### src/rtl/srt4_div_ctrl_if.sv
// srt4_div_ctrl_if
//   Operand/result handshake bundle for the radix-4 SRT divider sequencer.
//   master : operand producer / result consumer (drives in_valid, dividend,
//            divisor, out_ready)
//   slave  : the sequencer (drives in_ready, out_valid, quotient, remainder,
//            div_by_zero)
// Parameter WIDTH : operand width in bits.
interface srt4_div_ctrl_if #(
   parameter int WIDTH = 8
);
   logic             in_valid;
   logic             in_ready;
   logic [WIDTH-1:0] dividend;
   logic [WIDTH-1:0] divisor;
   logic             out_valid;
   logic             out_ready;
   logic [WIDTH-1:0] quotient;
   logic [WIDTH-1:0] remainder;
   logic             div_by_zero;

   modport master (
      output in_valid, dividend, divisor, out_ready,
      input  in_ready, out_valid, quotient, remainder, div_by_zero
   );

   modport slave (
      input  in_valid, dividend, divisor, out_ready,
      output in_ready, out_valid, quotient, remainder, div_by_zero
   );
endinterface

### src/rtl/srt4_div_ctrl.sv
// srt4_div_ctrl
//   Sequencer for an iterative unsigned radix-4 SRT divider. Normalises the
//   divisor, feeds an external quotient-digit selection table (funtable) with
//   divisor/partial-remainder estimates, accumulates digits on the fly,
//   corrects the last digit and returns floor(x/d) and x mod d.
// Ports
//   clk, rst   : clock, synchronous active-high reset
//   bus        : srt4_div_ctrl_if.slave operand/result handshake
//   tbl_b      : top 4 bits of the normalised divisor (1.bbb, 8..15)
//   tbl_p      : truncated 4w estimate, signed, 3 int + 2 frac bits
//   tbl_q      : selected digit from the table, signed -2..+2
//   err        : sticky table/bound error
// Build option
//   SRT4_TBL_CHECK_EN : when defined, err flags illegal digit codes and
//   residuals that leave |w| <= (2/3)d_n during ITER. Otherwise err is 0.
//
// state | meaning
// IDLE  | waiting for operands, in_ready high
// NORM  | normalise divisor, load residual, clear digit registers
// ITER  | K digit-selection cycles
// CORR  | fix last negative digit, scale quotient, form remainder
// DONE  | result presented until out_ready
module srt4_div_ctrl #(
   parameter int WIDTH = 8
) (
   input  logic                  clk,
   input  logic                  rst,
   srt4_div_ctrl_if.slave        bus,
   output logic [3:0]            tbl_b,
   output logic [5:0]            tbl_p,
   input  logic [2:0]            tbl_q,
   output logic                  err
);

   localparam int K  = WIDTH / 2 + 2;
   localparam int RW = WIDTH + 4;
   localparam int SW = $clog2(WIDTH);
   localparam int HW = $clog2(WIDTH + 2);
   localparam int CW = $clog2(K + 1);

   typedef enum logic [2:0] {IDLE, NORM, ITER, CORR, DONE} state_t;

   state_t           state;
   logic [WIDTH-1:0] x_r;
   logic [WIDTH-1:0] d_r;
   logic [WIDTH-1:0] dn_r;
   logic [HW-1:0]    sh_r;
   logic [RW-1:0]    w_r;
   logic [RW-1:0]    q_r;
   logic [RW-1:0]    qm_r;
   logic [CW-1:0]    cnt_r;

   logic [SW-1:0]    s_c;
   logic [RW-1:0]    dnx;
   logic [RW-1:0]    qd;
   logic [RW-1:0]    w_next;
   logic [RW-1:0]    base;
   logic [RW-1:0]    q_next;
   logic [RW-1:0]    qm_next;
   logic [RW-1:0]    qf;
   logic [WIDTH-1:0] qt;
   logic [WIDTH-1:0] rem_c;

   function automatic logic [SW-1:0] lzc(input logic [WIDTH-1:0] v);
      logic [SW-1:0] n;
      logic          found;
      n     = '0;
      found = 1'b0;
      for (int i = WIDTH - 1; i >= 0; i--) begin
         if (!found) begin
            if (v[i]) found = 1'b1;
            else      n = n + SW'(1);
         end
      end
      return n;
   endfunction

   // The residual w carries WIDTH+2 fraction bits: with d_n read as 1.xxx
   // (unit 2^-(WIDTH-1)), x/8 lands exactly on the integer x, so the dividend
   // is loaded without losing bits. 4w of the top six residual bits then
   // reads as sign + 3 int + 2 frac.
   assign tbl_b = dn_r[WIDTH-1 -: 4];
   assign tbl_p = w_r[RW-1 -: 6];

   always_comb begin
      s_c  = lzc(d_r);
      dnx  = {1'b0, dn_r, 3'b000};
      qd   = '0;
      case (tbl_q)
         3'b000: qd = '0;
         3'b001: qd = dnx;
         3'b010: qd = dnx << 1;
         3'b011: qd = dnx + (dnx << 1);
         3'b100: qd = -(dnx << 2);
         3'b101: qd = -(dnx + (dnx << 1));
         3'b110: qd = -(dnx << 1);
         3'b111: qd = -dnx;
         default: qd = '0;
      endcase
      w_next  = {w_r[RW-3:0], 2'b00} - qd;
      // On-the-fly conversion: for q>=0 the new digit q, for q<0 the digit
      // 4+q; in both cases that is just the low two bits of tbl_q. QM is
      // always Q-1.
      base    = tbl_q[2] ? qm_r : q_r;
      q_next  = {base[RW-3:0], tbl_q[1:0]};
      qm_next = q_next - RW'(1);
      qf      = w_r[RW-1] ? qm_r : q_r;
      qt      = WIDTH'(qf >> sh_r);
      rem_c   = x_r - qt * d_r;
   end

   always_ff @(posedge clk) begin
      if (rst) begin
         state           <= IDLE;
         bus.in_ready    <= 1'b1;
         bus.out_valid   <= 1'b0;
         bus.quotient    <= '0;
         bus.remainder   <= '0;
         bus.div_by_zero <= 1'b0;
         x_r             <= '0;
         d_r             <= '0;
         dn_r            <= '0;
         sh_r            <= '0;
         w_r             <= '0;
         q_r             <= '0;
         qm_r            <= '0;
         cnt_r           <= '0;
      end else begin
         case (state)
            IDLE: begin
               if (bus.in_valid) begin
                  x_r          <= bus.dividend;
                  d_r          <= bus.divisor;
                  bus.in_ready <= 1'b0;
                  state        <= NORM;
               end
            end
            NORM: begin
               dn_r  <= d_r << s_c;
               sh_r  <= HW'(WIDTH + 1) - HW'(s_c);
               w_r   <= {4'b0000, x_r};
               q_r   <= '0;
               qm_r  <= '0;
               cnt_r <= CW'(K - 1);
               // A zero divisor skips the iterations; CORR loads the fixed
               // result so out_valid follows the accept by two cycles.
               state <= (d_r == '0) ? CORR : ITER;
            end
            ITER: begin
               w_r   <= w_next;
               q_r   <= q_next;
               qm_r  <= qm_next;
               cnt_r <= cnt_r - CW'(1);
               if (cnt_r == '0) state <= CORR;
            end
            CORR: begin
               if (d_r == '0) begin
                  bus.quotient    <= '1;
                  bus.remainder   <= x_r;
                  bus.div_by_zero <= 1'b1;
               end else begin
                  bus.quotient    <= qt;
                  bus.remainder   <= rem_c;
                  bus.div_by_zero <= 1'b0;
               end
               bus.out_valid <= 1'b1;
               state         <= DONE;
            end
            DONE: begin
               if (bus.out_ready) begin
                  bus.out_valid <= 1'b0;
                  bus.in_ready  <= 1'b1;
                  state         <= IDLE;
               end
            end
            default: begin
               bus.in_ready  <= 1'b1;
               bus.out_valid <= 1'b0;
               state         <= IDLE;
            end
         endcase
      end
   end

`ifdef SRT4_TBL_CHECK_EN
   // Bound check runs on a residual wide enough that a bad digit cannot wrap
   // an out-of-range value back into range.
   localparam int XW = WIDTH + 10;

   logic [XW-1:0] chk_fw;
   logic [XW-1:0] chk_dn;
   logic [XW-1:0] chk_qd;
   logic [XW-1:0] chk_w;
   logic [XW-1:0] chk_mag;
   logic          chk_bad;

   always_comb begin
      chk_fw = {{4{w_r[RW-1]}}, w_r, 2'b00};
      chk_dn = {7'b0000000, dn_r, 3'b000};
      chk_qd = '0;
      case (tbl_q)
         3'b000: chk_qd = '0;
         3'b001: chk_qd = chk_dn;
         3'b010: chk_qd = chk_dn << 1;
         3'b011: chk_qd = chk_dn + (chk_dn << 1);
         3'b100: chk_qd = -(chk_dn << 2);
         3'b101: chk_qd = -(chk_dn + (chk_dn << 1));
         3'b110: chk_qd = -(chk_dn << 1);
         3'b111: chk_qd = -chk_dn;
         default: chk_qd = '0;
      endcase
      chk_w   = chk_fw - chk_qd;
      chk_mag = chk_w[XW-1] ? -chk_w : chk_w;
      chk_bad = (chk_mag + (chk_mag << 1)) > (chk_dn << 1);
   end

   always_ff @(posedge clk) begin
      if (rst) begin
         err <= 1'b0;
      end else if (state == ITER &&
                   ((tbl_q inside {3'b011, 3'b100, 3'b101}) || chk_bad)) begin
         err <= 1'b1;
      end
   end
`else
   assign err = 1'b0;
`endif

endmodule
### src/flat_wrapper.sv
// flat-port wrapper written by rule: the top's interface ports become plain ports
module srt4_div_ctrl_flat 
#(
   parameter int WIDTH = 8
)
  (clk, rst, tbl_b, tbl_p, tbl_q, err, bus_in_valid, bus_dividend, bus_divisor, bus_out_ready, bus_in_ready, bus_out_valid, bus_quotient, bus_remainder, bus_div_by_zero);
  srt4_div_ctrl_if #(.WIDTH(WIDTH)) bus_i ();
  input  logic clk;
  input  logic rst;
  output logic [3:0] tbl_b;
  output logic [5:0] tbl_p;
  input  logic [2:0] tbl_q;
  output logic err;
  input wire logic [$bits(bus_i.in_valid)-1:0] bus_in_valid;
  input wire logic [$bits(bus_i.dividend)-1:0] bus_dividend;
  input wire logic [$bits(bus_i.divisor)-1:0] bus_divisor;
  input wire logic [$bits(bus_i.out_ready)-1:0] bus_out_ready;
  output wire logic [$bits(bus_i.in_ready)-1:0] bus_in_ready;
  output wire logic [$bits(bus_i.out_valid)-1:0] bus_out_valid;
  output wire logic [$bits(bus_i.quotient)-1:0] bus_quotient;
  output wire logic [$bits(bus_i.remainder)-1:0] bus_remainder;
  output wire logic [$bits(bus_i.div_by_zero)-1:0] bus_div_by_zero;
  assign bus_i.in_valid = bus_in_valid;
  assign bus_i.dividend = bus_dividend;
  assign bus_i.divisor = bus_divisor;
  assign bus_i.out_ready = bus_out_ready;
  assign bus_in_ready = bus_i.in_ready;
  assign bus_out_valid = bus_i.out_valid;
  assign bus_quotient = bus_i.quotient;
  assign bus_remainder = bus_i.remainder;
  assign bus_div_by_zero = bus_i.div_by_zero;
  srt4_div_ctrl #(.WIDTH(WIDTH)) u_core (.clk(clk), .rst(rst), .bus(bus_i), .tbl_b(tbl_b), .tbl_p(tbl_p), .tbl_q(tbl_q), .err(err));
endmodule
### config.mk
export PLATFORM = asap7
export DESIGN_NAME = srt4_div_ctrl_flat
export DESIGN_NICKNAME = d
export VERILOG_FILES = /design/src/rtl/srt4_div_ctrl_if.sv /design/src/rtl/srt4_div_ctrl.sv /design/src/flat_wrapper.sv
export SDC_FILE = /design/constraint.sdc
export NUM_CORES = 1
export LEC_CHECK = 0
export ABC_CLOCK_PERIOD_IN_PS = 1120
export BUFFER_PORTS_ARGS = -buffer_cell BUFx2_ASAP7_75t_R
export CORE_ASPECT_RATIO = 0.75
export CORE_MARGIN = 0.5
export CORE_UTILIZATION = 35
export CORNER = BC
export CTS_CLUSTER_DIAMETER = 5
export DETAILED_ROUTE_END_ITERATION = 8
export HOLD_SLACK_MARGIN = 6.0
export PLACE_DENSITY = 0.56
export SYNTH_ARGS = -nofsm -noshare
export SYNTH_HDL_FRONTEND = slang
export SYNTH_SLANG_ARGS = --single-unit
### constraint.sdc
# times in ps, capacitances in fF
create_clock -name clk -period 1120 [get_ports clk]
set_input_delay 56 -clock clk [delete_from_list [all_inputs] [get_ports clk]]
set_output_delay 56 -clock clk [all_outputs]
set_load 2 [all_outputs]
### asap7_excerpts/config.mk
# Excerpt of asap7/config.mk
# A value set with ?= is a default, which the design's own settings replace.
export DONT_USE_CELLS          = *x1p*_ASAP7* *xp*_ASAP7*
export DONT_USE_CELLS          += SDF* ICG*
export IO_PLACER_H             ?= M4
export IO_PLACER_V             ?= M5
export MIN_ROUTING_LAYER       ?= M2
export MIN_CLK_ROUTING_LAYER   ?= M4
export MAX_ROUTING_LAYER       ?= M7
### asap7_excerpts/tech.lef
# Excerpt of asap7/lef/asap7_tech_1x_201209.lef
LAYER M1
  TYPE ROUTING ;
  DIRECTION VERTICAL ;
  PITCH 0.036 ;
  WIDTH 0.018 ;
END M1
LAYER M2
  TYPE ROUTING ;
  DIRECTION HORIZONTAL ;
  WIDTH 0.018 ;
  PITCH 0.045 0.036 ;
END M2
LAYER M3
  TYPE ROUTING ;
  DIRECTION VERTICAL ;
  PITCH 0.036 ;
  WIDTH 0.018 ;
END M3
LAYER M4
  TYPE ROUTING ;
  DIRECTION HORIZONTAL ;
  PITCH 0.048 ;
  WIDTH 0.024 ;
END M4
LAYER M5
  TYPE ROUTING ;
  DIRECTION VERTICAL ;
  PITCH 0.048 ;
  WIDTH 0.024 ;
END M5
LAYER M6
  TYPE ROUTING ;
  DIRECTION HORIZONTAL ;
  PITCH 0.064 ;
  WIDTH 0.032 ;
END M6
LAYER M7
  TYPE ROUTING ;
  DIRECTION VERTICAL ;
  PITCH 0.064 ;
  WIDTH 0.032 ;
  TYPE ROUTING ;
  DIRECTION VERTICAL ;
END M7
# Excerpt of asap7/lef/asap7sc7p5t_28_R_1x_220121a.lef
SITE asap7sc7p5t
  CLASS CORE ;
  SIZE 0.054 BY 0.270 ;
END asap7sc7p5t
### asap7_excerpts/setRC.tcl
# Excerpt of asap7/setRC.tcl
# Resistance in kohm and capacitance in fF, per um of wire. Final timing uses extracted values instead.
set_layer_rc -layer M2 -resistance 4.62311E-02 -capacitance 1.84542E-01
set_layer_rc -layer M3 -resistance 3.63251E-02 -capacitance 1.53955E-01
set_layer_rc -layer M4 -resistance 2.03083E-02 -capacitance 1.89434E-01
set_layer_rc -layer M5 -resistance 1.93005E-02 -capacitance 1.71593E-01
set_layer_rc -layer M6 -resistance 1.18619E-02 -capacitance 1.76146E-01
set_layer_rc -layer M7 -resistance 1.25311E-02 -capacitance 1.47030E-01
set_wire_rc -signal -resistance 3.23151E-02 -capacitance 1.73323E-01
set_wire_rc -clock -resistance 5.13971E-02 -capacitance 1.44549E-01
### asap7_excerpts/cells.lib
/* Parts of the Liberty data used for synthesis and timing (excerpt, values as in the source).
   Cells: for some kinds of gate, the type with the most total area after synthesis of run 1. It
   also covers part of the worst setup path after layout of run 1. Some of that path's arcs have
   their delay table, in full. Where several tables fit an arc's edges, the slowest sets its delay;
   tables that set no delay on this path are left out. The other tables are samples, cut to their
   first index points. Units and nominal conditions, the same in each file, are given once. Other
   cells, attributes and tables are omitted. */
/* asap7/lib/NLDM/asap7sc7p5t_OA_RVT_FF_nldm_211120.lib.gz */
library (asap7sc7p5t_OA_RVT_FF_nldm_211120) {
  delay_model : table_lookup;
  capacitive_load_unit (1,ff);
  leakage_power_unit : "1pW";
  time_unit : "1ps";
  voltage_unit : "1V";
  input_threshold_pct_fall : 50;
  input_threshold_pct_rise : 50;
  nom_temperature : 0;
  nom_voltage : 0.77;
  output_threshold_pct_fall : 50;
  output_threshold_pct_rise : 50;
  slew_lower_threshold_pct_fall : 10;
  slew_lower_threshold_pct_rise : 10;
  slew_upper_threshold_pct_fall : 90;
  slew_upper_threshold_pct_rise : 90;
  operating_conditions (PVT_0P77V_0C) {
    process : 1;
    temperature : 0;
    voltage : 0.77;
  }
  lu_table_template (delay_template_7x7_x1) {
    variable_1 : input_net_transition;
    variable_2 : total_output_net_capacitance;
  }
  cell (OA211x2_ASAP7_75t_R) {
    area : 0.11664;
    leakage_power () {
      value : 109.87;
    }
    pin (Y) {
      direction : output;
      function : "(A1 * B * C) + (A2 * B * C)";
      timing () {
        related_pin : "B";
        timing_sense : positive_unate;
        timing_type : combinational;
        when : "(A1 * A2 * C)";
        cell_fall (delay_template_7x7_x1) {
          index_1 ("5, 10, 20, 40, 80, 160, 320");
          index_2 ("1.44, 2.88, 5.76, 11.52, 23.04, 46.08, 92.16");
          values ( \
            "25.5709, 28.4498, 33.0229, 40.6906, 54.6497, 81.6411, 135.344", \
            "27.1545, 30.0301, 34.6137, 42.2793, 56.2518, 83.2508, 136.919", \
            "30.2822, 33.1619, 37.7473, 45.4664, 59.4371, 86.4662, 140.152", \
            "37.2423, 40.0897, 44.6696, 52.339, 66.1468, 93.1346, 146.809", \
            "48.6831, 51.7503, 56.5542, 64.3494, 78.3568, 105.297, 158.872", \
            "65.2794, 68.6959, 73.9071, 82.1731, 96.3258, 123.216, 176.919", \
            "90.0987, 93.9446, 99.7867, 108.586, 123.282, 150.49, 204.032" \
          );
        }
      }
    }
    pin (A1) {
      direction : input;
      capacitance : 0.541166;
      rise_capacitance : 0.536639;
      fall_capacitance : 0.541166;
    }
    pin (A2) {
      direction : input;
      capacitance : 0.570419;
      rise_capacitance : 0.570067;
      fall_capacitance : 0.570419;
    }
    pin (B) {
      direction : input;
      capacitance : 0.437017;
      rise_capacitance : 0.437017;
      fall_capacitance : 0.430291;
    }
    pin (C) {
      direction : input;
      capacitance : 0.447261;
      rise_capacitance : 0.447261;
      fall_capacitance : 0.439142;
    }
  }
}
/* asap7/lib/NLDM/asap7sc7p5t_SIMPLE_RVT_FF_nldm_211120.lib.gz */
library (asap7sc7p5t_SIMPLE_RVT_FF_nldm_250407) {
  lu_table_template (delay_template_7x7) {
    variable_1 : input_net_transition;
    variable_2 : total_output_net_capacitance;
  }
  cell (NAND2x1_ASAP7_75t_R) {
    area : 0.08748;
    cell_leakage_power : 73.0228;
    leakage_power () {
      value : 73.0228;
    }
    pin (Y) {
      direction : output;
      function : "(!A) + (!B)";
    }
    pin (A) {
      direction : input;
      capacitance : 1.07898;
      rise_capacitance : 1.07898;
      fall_capacitance : 1.04531;
    }
    pin (B) {
      direction : input;
      capacitance : 1.08055;
      rise_capacitance : 1.07894;
      fall_capacitance : 1.08055;
    }
  }
  cell (OR3x1_ASAP7_75t_R) {
    area : 0.08748;
    pin (Y) {
      direction : output;
      function : "(A) + (B) + (C)";
      timing () {
        related_pin : "B";
        timing_sense : positive_unate;
        timing_type : combinational;
        cell_fall (delay_template_7x7) {
          index_1 ("5, 10, 20, 40, 80, 160, 320");
          index_2 ("0.72, 1.44, 2.88, 5.76, 11.52, 23.04, 46.08");
          values ( \
            "19.2169, 21.7814, 26.0397, 33.4254, 47.1044, 73.8192, 127.044", \
            "20.2748, 22.8326, 27.0857, 34.4821, 48.1633, 74.8882, 128.115", \
            "22.4748, 25.0305, 29.2927, 36.6892, 50.3726, 77.0935, 130.352", \
            "25.9875, 28.6273, 33.0291, 40.5594, 54.3197, 81.0686, 134.302", \
            "31.447, 34.216, 38.7115, 46.3394, 60.2711, 87.1582, 140.417", \
            "40.3625, 43.3191, 47.9924, 55.8124, 69.782, 96.7108, 150.181", \
            "54.7927, 58.0733, 63.2417, 71.4313, 85.6963, 112.686, 165.906" \
          );
        }
      }
    }
    pin (A) {
      direction : input;
      capacitance : 0.653695;
      rise_capacitance : 0.653695;
      fall_capacitance : 0.652467;
    }
    pin (B) {
      direction : input;
      capacitance : 0.613187;
      rise_capacitance : 0.60146;
      fall_capacitance : 0.613187;
    }
    pin (C) {
      direction : input;
      capacitance : 0.646268;
      rise_capacitance : 0.633163;
      fall_capacitance : 0.646268;
    }
  }
  cell (XNOR2x2_ASAP7_75t_R) {
    area : 0.16038;
    pin (Y) {
      direction : output;
      function : "(A * B) + (!A * !B)";
      timing () {
        related_pin : "A";
        timing_sense : non_unate;
        timing_type : combinational;
        cell_rise (delay_template_7x7) {
          index_1 ("5, 10, 20, 40, 80, 160, 320");
          index_2 ("1.44, 2.88, 5.76, 11.52, 23.04, 46.08, 92.16");
          values ( \
            "20.7353, 23.0027, 27.0735, 34.8093, 50.057, 80.4482, 141.163", \
            "21.8907, 24.1635, 28.2302, 35.9698, 51.2082, 81.6053, 142.325", \
            "23.9129, 26.1828, 30.26, 37.9975, 53.2424, 83.6396, 144.36", \
            "26.8231, 29.0927, 33.1683, 40.911, 56.1569, 86.5518, 147.274", \
            "31.0096, 33.2846, 37.3655, 45.1078, 60.3724, 90.7595, 151.457", \
            "37.1066, 39.3993, 43.4907, 51.2607, 66.5124, 96.9251, 157.647", \
            "45.9423, 48.2674, 52.3752, 60.1464, 75.4276, 105.762, 166.506" \
          );
        }
      }
    }
    pin (A) {
      direction : input;
      capacitance : 1.08224;
      rise_capacitance : 1.07583;
      fall_capacitance : 1.08224;
    }
    pin (B) {
      direction : input;
      capacitance : 1.01434;
      rise_capacitance : 1.01434;
      fall_capacitance : 0.918217;
    }
  }
}
/* asap7/lib/NLDM/asap7sc7p5t_SEQ_RVT_FF_nldm_220123.lib */
library (asap7sc7p5t_SEQ_RVT_FF_nldm_220123) {
  power_lut_template (passive_power_template_7x1) {
    variable_1 : input_transition_time;
  }
  cell (DFFHQNx1_ASAP7_75t_R) {
    area : 0.2916;
    leakage_power () {
      value : 150.698;
    }
    pin (QN) {
      direction : output;
      function : "IQN";
    }
    pin (CLK) {
      direction : input;
      capacitance : 0.52201;
      rise_capacitance : 0.517449;
      fall_capacitance : 0.52201;
      internal_power () {
        when : "(!D * !QN)";
        fall_power (passive_power_template_7x1) {
          index_1 ("5, 10, 20");
          values ( \
            "0.729938, 0.724046, 0.718802" \
          );
        }
      }
    }
    pin (D) {
      direction : input;
      capacitance : 0.62135;
      rise_capacitance : 0.62135;
      fall_capacitance : 0.619256;
    }
    ff (IQN,IQNN) {
      clocked_on : "CLK";
      next_state : "!D";
    }
  }
}
======== Word level (Yosys, flattened, before mapping) ========
Cells that the tools add are included.
Widths: inputs -> output; s select.
operators by class
  add/subtract/negate cells ............... 17
  $mul .................................... 1
  equal/unequal tests ..................... 14
  shift operators ......................... 2
  mux-type cells .......................... 48
  bitwise operators ....................... 2
  reduce and logical (&&, ||, !) cells .... 11
operators with widths
  operator               number
  $pmux 12 s8            1
  $pmux 12 s2            3
  $mux 3                 17
  $neg 12->12            3
  $mux 1                 19
  $add 3x1->3 const B    6
  $mux 8                 2
  $eq 3x3->1 const B     5
  $pmux 3 s5             1
  $add 11x12->12         1
  $eq 3x2->1 const B     4
  $mux 12                1
  $neg 11->12            1
  $shr 12x4->8           1
  $sub 12x1->12 const B  1
  $sub 12x12->12         1
  $mux 10                1
  $logic_not 3->1        3
  $logic_not 8->1        1
  $mul 8x8->8            1
  $shl 8x3->8            1
  $sub 8x8->8            1
  $eq 3x1->1 const B     2
  $pmux 1 s3             2
  11 further kinds       16
word-level totals
  register bits after elaboration ......... 89
  bits of input ports ..................... 23
  output and inout port bits .............. 30
  word-level logic and storage cells ...... 109

======== Depth between registers and ports, before layout ========
Gate-level depths: netlist of run 1.
  depth in word-level cells ............... 23
  gate-level depth with buffers ........... 24
  depth with buffers taken out ............ 21

======== Least setup slack after synthesis of run 1 ========
Ideal clock, no wire load.
  path kind ............................... register to register
  start point ............................. register u_core.w_r[11]
  end point ............................... register, netlist name u_core.bus.remainder[7]
  setup time .............................. 15.2 ps
  arrival time ............................ 532.0 ps
  setup slack ............................. 572.8 ps
  cell stages (with the launch flop) ...... 23
  buffers on the path ..................... 2
  clock period less this slack ............ 547.2 ps
  cells stage by stage .................... DFFHQNx1 BUFx3 BUFx6f OA211x2 AO21x2 OA211x2 OAI22x1 OR2x4 FAx1 INVx1 FAx1 INVx1 FAx1 FAx1 XNOR2x2 XNOR2x2 XNOR2x2 XNOR2x1 XNOR2x2 XNOR2x2 XNOR2x1 AO21x1 AND3x2
on the way
  cells in the longest elaborated chain, start to end .. 5
RTL lines
  element                 RTL line              RTL
  start, declared         srt4_div_ctrl.sv:48   logic [RW-1:0] w_r;
  start signal, assigned  srt4_div_ctrl.sv:141  w_r <= {4'b0000, x_r};
  start signal, assigned  srt4_div_ctrl.sv:150  w_r <= w_next;
  $mux 12                 srt4_div_ctrl.sv:107  qf = w_r[RW-1] ? qm_r : q_r;
  $shr 12x4->8            srt4_div_ctrl.sv:108  qt = WIDTH'(qf >> sh_r);
  $mul 8x8->8             srt4_div_ctrl.sv:109  rem_c = x_r - qt * d_r;
  $sub 8x8->8             srt4_div_ctrl.sv:109
  $mux 8                  srt4_div_ctrl.sv:157  if (d_r == '0) begin
Every way passes these cells.
A chain may end at the register's enable or synchronous reset.

======== Worst setup path in the final report of run 1 ========
  start point ............................. register u_core.sh_r[0]
  end point ............................... register, netlist name u_core.bus.remainder[7]
on the way
  cells in the longest elaborated chain, start to end .. 4
RTL lines
  element                 RTL line              RTL
  start, declared         srt4_div_ctrl.sv:47   logic [HW-1:0] sh_r;
  start signal, assigned  srt4_div_ctrl.sv:140  sh_r <= HW'(WIDTH + 1) - HW'(s_c);
  $shr 12x4->8            srt4_div_ctrl.sv:108
  $mul 8x8->8             srt4_div_ctrl.sv:109
  $sub 8x8->8             srt4_div_ctrl.sv:109
  $mux 8                  srt4_div_ctrl.sv:157
Every way passes these cells.

======== Use of the excerpt's cells after synthesis of run 1 ========
cells by type
  cell type         number  total area (um2)
  DFFHQNx1          89      25.952
  OA211x2           78      9.098
  NAND2x1           80      6.998
  XNOR2x2           43      6.896
  OR3x1             31      2.712
  other types (37)  607     58.305
  total             928     109.962

======== Slew, load and delay along the final worst setup path of run 1 ========
Loads are pin plus wire capacitance. Wire resistance can move a delay away from a plain table lookup.
start of the path
  path kind ............................... register to register
  clock arrival at the launching flip-flop .. 51.3 ps
arcs
  cell type  arc        edge in and out  wire delay to the input (ps)  input transition (ps)  output load (fF)  cell delay (ps)  arrival at the output (ps)
  DFFHQNx1   CLK to QN  rise to rise     0.0                           23.3                   37.25             134.1            185.3
  INVx1      A to Y     rise to fall     4.2                           240.7                  5.34              49.5             239.0
  OA211x2    C to Y     fall to fall     0.2                           72.2                   0.68              47.1             286.3
  OR3x1      B to Y     fall to fall     0.1                           10.8                   0.56              19.9             306.2
  OA211x2    B to Y     fall to fall     0.0                           9.1                    1.16              26.3             332.6
  OAI22x1    B1 to Y    fall to rise     0.1                           11.5                   7.35              26.7             359.4
  OR2x4      B to Y     rise to rise     0.9                           62.1                   2.28              31.7             392.1
  FAx1       B to SN    rise to fall     0.1                           10.6                   2.34              47.8             440.0
  NAND2x1    A to Y     fall to rise     0.1                           50.2                   2.19              24.3             464.4
  FAx1       A to SN    rise to fall     0.2                           27.2                   1.80              45.5             510.1
  FAx1       CI to CON  fall to rise     0.1                           39.6                   1.11              25.5             535.8
  XNOR2x2    B to Y     rise to rise     0.1                           34.9                   1.12              26.5             562.4
  XNOR2x2    A to Y     rise to fall     0.0                           8.4                    1.00              24.6             587.0
  XNOR2x2    B to Y     fall to rise     0.1                           7.4                    1.75              21.4             608.5
  XNOR2x1    B to Y     rise to rise     0.2                           9.8                    1.12              16.0             624.7
  XNOR2x2    B to Y     rise to fall     0.1                           14.8                   1.14              26.1             650.9
  XNOR2x2    A to Y     fall to rise     0.1                           7.8                    1.67              21.7             672.7
  XNOR2x1    A to Y     rise to rise     0.1                           9.6                    2.11              18.1             690.8
  AO21x1     B to Y     rise to rise     0.1                           20.3                   0.69              13.9             704.8
  AND3x2     A to Y     rise to rise     0.0                           7.8                    0.68              18.9             723.8
at the end point
  arrival time ............................ 723.8 ps
  required time ........................... 1164.4 ps
  setup slack ............................. 440.5 ps

==> results.toml, run 1 <==
[status]
status = "finished clean"

[timing]
max_slew.worst_pin.slew_ps = 251.5
rsz0062_at_grt = "no"
setup_viol = 0
finalSetupTns_ps = 0
post-route-period-util_pct = 60.67
hold_ws_ps = 20.61
max_freq_mhz = 1472
maxSlewHeadroom_pct = 21.42
maxSlewViolCount = 0
skew_ps = 4.880
period_needed_ps = 679.5
final_hold_viol_count = 0

[logic_synthesis]
netlist_top_cells_count = "109 x INVx1, 89 x DFFHQNx1, 80 x NAND2x1"
syn_area_um2 = 110.0
syn_inst = 928
yosysWarnings = 1
yosysMostFrequentCell = "INVx1"
synthArstFlopShare_pct = 0
synth-seq-cells = 89
ys_top_cells_by_area = "DFFHQNx1 24%, OA211x2 8.3%, NAND2x1 6.4%"
yosys.area.top_type = "DFFHQNx1"
synthDistinctLibCells = 42
ys.flop_type = "DFFHQNx1"
syn_avg_cell_area_um2 = 0.1185
netlist.area_leader.share_pct = 23.60
syn_nets = 976
yosysSeqAreaShare_pct = 23.60

[setup_path]
path_class = "register to register"
start_kind = "register"
critical_path.slowest_cell = "DFFHQNx1"
cp-end-kind = "register"
cp.arrival_ps = 724
crit_required_ps = 1164
r2r_setup_slack_ps = 441
critPathMostFrequentCell = "XNOR2x2"
worstPathCellList = "INVx1 -> OA211x2 -> OR3x1 -> OA211x2 -> OAI22x1 -> OR2x4 -> FAx1 -> NAND2x1 -> FAx1 -> FAx1 -> XNOR2x2 -> XNOR2x2 -> XNOR2x2 -> XNOR2x1 -> XNOR2x2 -> XNOR2x2 -> XNOR2x1 -> AO21x1 -> AND3x2"
cp_max_fo = 45
critPathMaxStageDelay_ps = 134

[layout]
drive_gt1_share_pct = 39.89
utilization_pct = 36.69
area_delta_synth_final_pct = 2.984
fillers = 1530
diodes = 0
multi_input_area_um2 = 72.61
regArea_um2 = 25.95
finish.net_count = 963
stdcell_area_um2 = 113.2

[floorplanning]
dieHeight_um = 16.35
coreArea_um2 = 308.6
ios = 53
die_w_um = 21.47
rows = 56
die_area_um2 = 351.0
start_util_pct = 35.63

[clock_network]
cts_buffers = 9
clock_sinks = 89
postCtsSetupBuffers = 0
ctsResizeCount = 0
cts_tree = "done"
root_buffer = "BUFx4"
clock_latency_ps = 52
ctsHoldBuffers = 0
clock_path_buffers = 2
h-tree-depth = 3
clk_pin_slew_ps = 23

[grt]
grt_usage_pct = 8.488
grt_pass1_vias = 6840
grt_max_degree = 54
grt-ovfl-total = 0
grt_first_pass_wirelength_um = 3741

[drt]
drt_iter0_markers = 247
m4RoutedLength_um = 201
via_per_inst = 7.737
dr_wl_m3_um = 1042
wl_um = 2437
drc = 0
wl_per_cell_um = 2.361
first_pass_iters = 4
drt-m2-wl_um = 1155
antenna_left = 0
num_vias = 7985

[min_path]
min_path_type = "input pin to register"

[placed_design]
placed_area_um2 = 110.6
hpwl_um = 1794
numPortBuffers = 51
gp_congestion = 0.5580

[power]
ir_drop_mv = 3.301
powerDensity_nw_per_um2 = 10990
p_leak_nw = 78.14

[job]
cap_violations = 0
placed cells by master, fill, tap and decap left out, types with 9 or more instances in the layout:
cell	count
XOR2x2	11
AO221x1	16
NOR2x1	26
OA211x2	78
OR3x1	31
AO21x1	67
OR2x2	13
BUFx2	51
AOI21x1	10
NAND2x1	80
AND3x1	35
FAx1	25
XNOR2x2	43
AND2x2	79
BUFx4	9
OA21x2	51
OAI22x1	24
INVx1	109
DFFHQNx1	89
worst paths after layout:
path,start,endpoint,depth (start not counted)
worst max-delay path,u_core.sh_r[0],u_core.bus.remainder[7],19
worst min register to register,u_core.bus.remainder[2],u_core.bus.remainder[2],2
worst max register to register,u_core.sh_r[0],u_core.bus.remainder[7],19
worst min-delay path,bus_out_ready,u_core.state[2],3
registers in the layout (all words and copies together) (netlist names):
register,count
u_core.q_r,12
u_core.qm_r,12
u_core.w_r,12
u_core.bus.quotient,8
u_core.bus.remainder,8
u_core.d_r,8
u_core.dn_r,8
u_core.x_r,8
u_core.sh_r,4
u_core.cnt_r,3
u_core.state,3
u_core.bus.div_by_zero,1
u_core.bus.in_ready,1
u_core.bus.out_valid,1
critical path, delay by kind of cell (launching register included):
kind	cells	cell delay (ps)
and+or+nand+nor	4	95
DFF	1	134
AOI/OAI and AO/OA	4	114
buffers and inverters	1	49
adders and majority gates	3	119
xor gates and xnor gates	7	154
area by class of cell:
type,count,area share [%]
multi-input combinational,651,64.12
tap,112,2.884
clock buffer,12,1.790
inverter,110,4.262
clock inverter,4,0.5536
timing repair buffer,53,3.438
tie,1,0.03862
sequential,89,22.92
layer usage:
metal	vias up	share of wire, %	GRT usage, %
M1	3068	-	-
M2	4443	47	23.80
M3	424	43	14.26
M4	50	8.2	2.243
M5	0	1.5	1.358
M6	0	0	0
M7	-	0	0
stage by stage:
| step | instances | total power [mW] | setup slack (ps) |
|---|---|---|---|
| finish | 1032 | 1.245 | 440.5 |
| CTS | 1032 | 1.245 | 439.7 |
| global route | 1032 | 1.291 | 419.0 |
| detailed placement | 1016 | 1.147 | 438.8 |
| global placement | 1016 | 1.145 | 447.7 |
| floorplan | 928 | 1.091 | 572.8 |
kinds of logic after synthesis:
kind of cell	share of synthesized area [%]
AOI/OAI and AO/OA	29.41
buffers and inverters	10.33
xor gates and xnor gates	8.512
DFF	23.60
other	0.03978
adders and majority gates	5.357
and+or+nand+nor	22.75
power by group:
group / switching, mW / internal [mW]
Sequential: 0.0682 / 0.180
Clock: 0.0491 / 0.0520
Combinational: 0.426 / 0.469
(Power assumes the default switching activity.)
==> run 2, diff against run 1 <==
ABC_CLOCK_PERIOD_IN_PS = 638   (was 1120)
clock period = 638 ps   (was 1120 ps; I/O delays follow)
==> run 2 against run 1 <==
Compared with the run above:
- utilization increased by 0.64 points
- clock skew decreased by 1.8 ps
- maximum frequency increased by 13%
- sequential cell count unchanged
- hold slack got worse by 10 ps
- cell area increased by 1.7%
- final cell count increased by 3.2%
- first-iteration DRC count decreased by 3.6%
- clock-buffer cell count increased by 1
- non-clock buffer count increased by 33
- critical endpoint unchanged
==> results.toml, run 2 (synthesis results as in run 1) <==
[clock_network]
clock_latency_ps = 52
clock_sinks = 89
clk_pin_slew_ps = 22
clock_path_buffers = 2
cts_buffers = 9
cts_tree = "done"
postCtsSetupBuffers = 0
h-tree-depth = 3
root_buffer = "BUFx4"
ctsResizeCount = 0

[drt]
via_per_inst = 7.472
num_vias = 7958
drc = 0
drt_iter0_markers = 238
wl_per_cell_um = 2.263
wl_um = 2410
antenna_left = 0
drt-m2-wl_um = 1160
m4RoutedLength_um = 160
first_pass_iters = 4
dr_wl_m3_um = 1037

[min_path]
min_path_type = "input pin to register"

[job]
cap_violations = 0

[floorplanning]
ios = 53
rows = 56
die_area_um2 = 351.0
die_w_um = 21.47
dieHeight_um = 16.35
start_util_pct = 35.63
coreArea_um2 = 308.6

[power]
ir_drop_mv = 5.468
total_power_mw = 2.166
p_leak_nw = 79.60
powerDensity_nw_per_um2 = 18800

[placed_design]
gp_congestion = 0.5580
hpwl_um = 1785
numPortBuffers = 51
dp_cells = 1022

[timing]
finalSetupTns_ps = 0
maxSlewHeadroom_pct = 27.83
rsz0062_at_grt = "no"
final_hold_viol_count = 0
post-route-period-util_pct = 94.14
period_needed_ps = 600.6
max_freq_mhz = 1665
setup_viol = 0
skew_ps = 3.117
maxSlewViolCount = 0
max_slew.worst_pin.slew_ps = 230.9

[setup_path]
start_kind = "register"
cp.arrival_ps = 645
crit_required_ps = 682
cp-end-kind = "register"
cp_max_fo = 44
r2r_setup_slack_ps = 37
path_class = "register to register"

[layout]
area_delta_synth_final_pct = 4.773
final_cell_mix = "109 x INVx1, 89 x DFFHQNx1, 80 x NAND2x1"
layout.cells.non_filler = 1065
drive_gt1_share_pct = 41.97
utilization_pct = 37.33
diodes = 0
final_common_cell = "INVx1"
reg_top3 = "u_core.q_r (12), u_core.qm_r (12), u_core.w_r (12)"
finish.net_count = 996

[grt]
grt_first_pass_wirelength_um = 3738
grt_max_degree = 49
grt-ovfl-total = 0
grt_pass1_vias = 7032
grt_usage_pct = 8.453

[status]
status = "finished clean"
==> run 2: worst paths after layout <==
| kind | startpoint | endpoint | cells past startpoint |
|---|---|---|---|
| max | u_core.sh_r[0] | u_core.bus.remainder[7] | 22 |
| min | bus_dividend[2] | u_core.x_r[2] | 3 |
| max reg2reg | u_core.sh_r[0] | u_core.bus.remainder[7] | 22 |
| min reg2reg | u_core.bus.remainder[2] | u_core.bus.remainder[2] | 2 |
==> run 2: metrics by stage <==
step                worst slack [ps]  hold WS [ps]  instance area [µm²]
floorplan                      90.76         39.31                110.0
global route                   15.69         6.061                115.2
finish                         37.37         10.52                115.2
CTS                            45.34         6.112                114.9
detailed placement             45.87         47.96                111.2
global placement               55.73         47.64                111.2
==> run 2: what timing repair did <==
item / in CTS / in global routing
hold buffers: 23 / 4
endpoints found under the hold margin: 18 / 4
endpoints found under the setup margin: 0 / 0
==> run 2: worst max-delay path, stage by stage (launching register included) <==
cell,delay [ps]
DFFHQNx1,46
BUFx6f,24
INVx1,31
OA211x2,38
OR3x1,19
OA211x2,26
OAI22x1,27
OR2x4,31
FAx1,14
INVx1,15
FAx1,33
INVx1,13
FAx1,44
FAx1,26
XNOR2x2,27
XNOR2x2,25
XNOR2x2,21
XNOR2x1,16
XNOR2x2,26
XNOR2x2,22
XNOR2x1,18
AO21x1,14
AND3x2,19
==> run 2: layout make-up <==
cell class	instances	area, µm²
flip-flops and latches	89	25.95
clock inverters	3	0.3353
clock buffers	13	1.735
inverters	110	4.826
repair buffers	86	6.444
multi-input cells	651	72.61
tie cells	1	0.04374
well taps	112	3.266
fillers	1531	193.4
==> run 2: report_power, final <==
group	switching (mW)	internal, mW	leakage (nW)	total [mW]
logic	0.773	0.826	63.3	1.60
registers	0.0967	0.316	14.5	0.413
clock network	0.0809	0.0733	1.73	0.154
==> run 2: layer usage <==
metal,GRT usage [%],part of all wire (%),vias to the layer above
M4,1.844,6.6,51
M3,14.31,43,342
M5,1.967,2.1,2
M2,23.38,48,4429
M7,0,0,-
M1,-,-,3134
M6,0,0,0
==> run 3, diff against run 2 <==
ABC_CLOCK_PERIOD_IN_PS = 675   (was 638)
clock period = 675 ps   (was 638 ps; I/O delays follow)
==> run 3 against run 2 <==
Compared with the run above:
- clock-buffer cell count increased by 1
- register-to-register slack improved by 32 ps
- global-route usage about the same
- total power is 3.7% lower
- clock power up 18%
- worst setup slack better by 32 ps
- largest power group unchanged
- sequential share of layout area fell by 0.057 points
- die area stayed put
- utilization is 0.095 points higher
==> results.toml, run 3 (synthesis results as in run 1) <==
[clock_network]
cts_buffers = 9
h-tree-depth = 3
root_buffer = "BUFx4"
clk_pin_slew_ps = 23
clock_sinks = 89
clock_path_buffers = 2
cts_tree = "done"
clock_latency_ps = 51

[setup_path]
start_kind = "register"
path_class = "register to register"
cp-end-kind = "register"
cp_max_fo = 20
critPathMostFrequentCell = "XNOR2x2"
r2r_setup_slack_ps = 69
cp.depth = 19
cp_num_buf_inv = 1
cp.arrival_ps = 650
critPathMaxStageDelay_ps = 82
r2r-start = "u_core.w_r[11]"
cp_top_family = "XOR/XNOR gates"
r2r_cells = 19
critical_path.slowest_cell = "DFFHQNx1"
crit_required_ps = 719
worstPathCellList = "INVx2 -> OA211x2 -> OR3x1 -> OA211x2 -> AO211x2 -> AND2x2 -> FAx1 -> XNOR2x2 -> FAx1 -> FAx1 -> XNOR2x2 -> XNOR2x2 -> XNOR2x2 -> XNOR2x1 -> XNOR2x2 -> XNOR2x2 -> XNOR2x1 -> AO21x1 -> AND3x2"
r2r-end = "u_core.bus.remainder[7]"

[grt]
grt-ovfl-total = 0
grt_first_pass_wirelength_um = 3778
grt_max_degree = 53
grt_pass1_vias = 7119
grt_usage_pct = 8.491

[layout]
reg_top3 = "u_core.q_r (12), u_core.qm_r (12), u_core.w_r (12)"
finish.net_count = 988
drive_gt1_share_pct = 41.48
stdcell_area_um2 = 115.5
final_cell_mix = "109 x INVx1, 89 x DFFHQNx1, 80 x NAND2x1"
final_common_cell = "INVx1"
area_delta_synth_final_pct = 5.039
layout.cells.non_filler = 1057
utilization_pct = 37.42
diodes = 0

[timing]
skew_ps = 3.849
finalSetupTns_ps = 0
maxSlewViolCount = 0
setup_viol = 0
final_hold_viol_count = 0
maxSlewHeadroom_pct = 32.57
post-route-period-util_pct = 89.80
hold_ws_ps = 9.874
max_slew.worst_pin.slew_ps = 215.8
setup_slack_ps = 68.88
rsz0062_at_grt = "no"
max_freq_mhz = 1650
period_needed_ps = 606.1

[power]
total_power_mw = 2.087
ir_drop_mv = 4.924
powerDensity_nw_per_um2 = 18060
p_sw_share_pct = 43.19
intPower_mw = 1.185
p_leak_nw = 80.09
pwr-share-comb_pct = 72.6
p_seq_share_pct = 18.7
p_clk_share_pct = 8.7
switchingPower_uw = 901.2

[min_path]
worstHoldEndpoint = "u_core.state[2]"
hold_start = "bus_out_ready"
min_path_type = "input pin to register"
min_path_cells = 4

[floorplanning]
rows = 56
dieHeight_um = 16.35
die_w_um = 21.47
die_area_um2 = 351.0
start_util_pct = 35.63
coreArea_um2 = 308.6
ios = 53

[status]
status = "finished clean"

[drt]
drt_iter0_markers = 245
antenna_left = 0
via_per_inst = 7.624
drc = 0
wl_per_cell_um = 2.307
wl_um = 2438
first_pass_iters = 4
num_vias = 8059

[placed_design]
numPortBuffers = 51
gp_congestion = 0.5648
dp_slack_ps = 69.38
dp_cells = 1023
placed_area_um2 = 111.3
hpwl_um = 1785

[job]
cap_violations = 0
run 3: worst max-delay path by stage:
stage	from	endpoint	slack (ps)
after global routing	u_core.w_r[11]	u_core.bus.remainder[7]	50
after global placement	u_core.w_r[11]	u_core.bus.remainder[7]	80
final	u_core.w_r[11]	u_core.bus.remainder[7]	69
after floorplan	u_core.w_r[11]	u_core.bus.remainder[7]	128
after detailed placement	u_core.w_r[11]	u_core.bus.remainder[7]	69
after CTS	u_core.w_r[11]	u_core.bus.remainder[7]	72
run 3: cell type report:
class / instances / area (µm²)
clock buffers: 14 / 2.537
clock inverters: 2 / 0.3937
fillers: 1593 / 193.1
inverters: 110 / 4.826
multi-input cells: 651 / 72.61
flip-flops and latches: 89 / 25.95
well taps: 112 / 3.266
tie cells: 1 / 0.04374
repair buffers: 78 / 5.876
run 3: tightest hold or removal path: stages:
cell and delay, ps:
BUFx2 10, BUFx2 12, OR3x1 12, AOI21x1 6
run 3: metal layers:
| layer | routed length [µm] | vias to the layer above | global-route usage (%) | share of wire, % |
|---|---|---|---|---|
| M7 | 0 | - | 0 | 0 |
| M1 | - | 3116 | - | - |
| M3 | 1069 | 334 | 14.80 | 44 |
| M5 | 38 | 0 | 1.476 | 1.6 |
| M6 | 0 | 0 | 0 | 0 |
| M2 | 1161 | 4558 | 23.09 | 48 |
| M4 | 168 | 51 | 2.243 | 6.9 |
run 3: power by group through the flow:
stage	Sequential [mW]	Combinational (mW)	Clock, mW
floorplan	0.348	1.46	0
global placement	0.399	1.51	0
detailed placement	0.399	1.51	0
CTS	0.390	1.52	0.184
global route	0.396	1.58	0.190
finish	0.389	1.52	0.182
run 3: repair_timing:
item / 4_1_cts / 5_1_grt
setup buffers: 0 / 0
resized for setup: 0 / 0
hold buffers: 18 / 0
endpoints found under the hold margin: 18 / 0
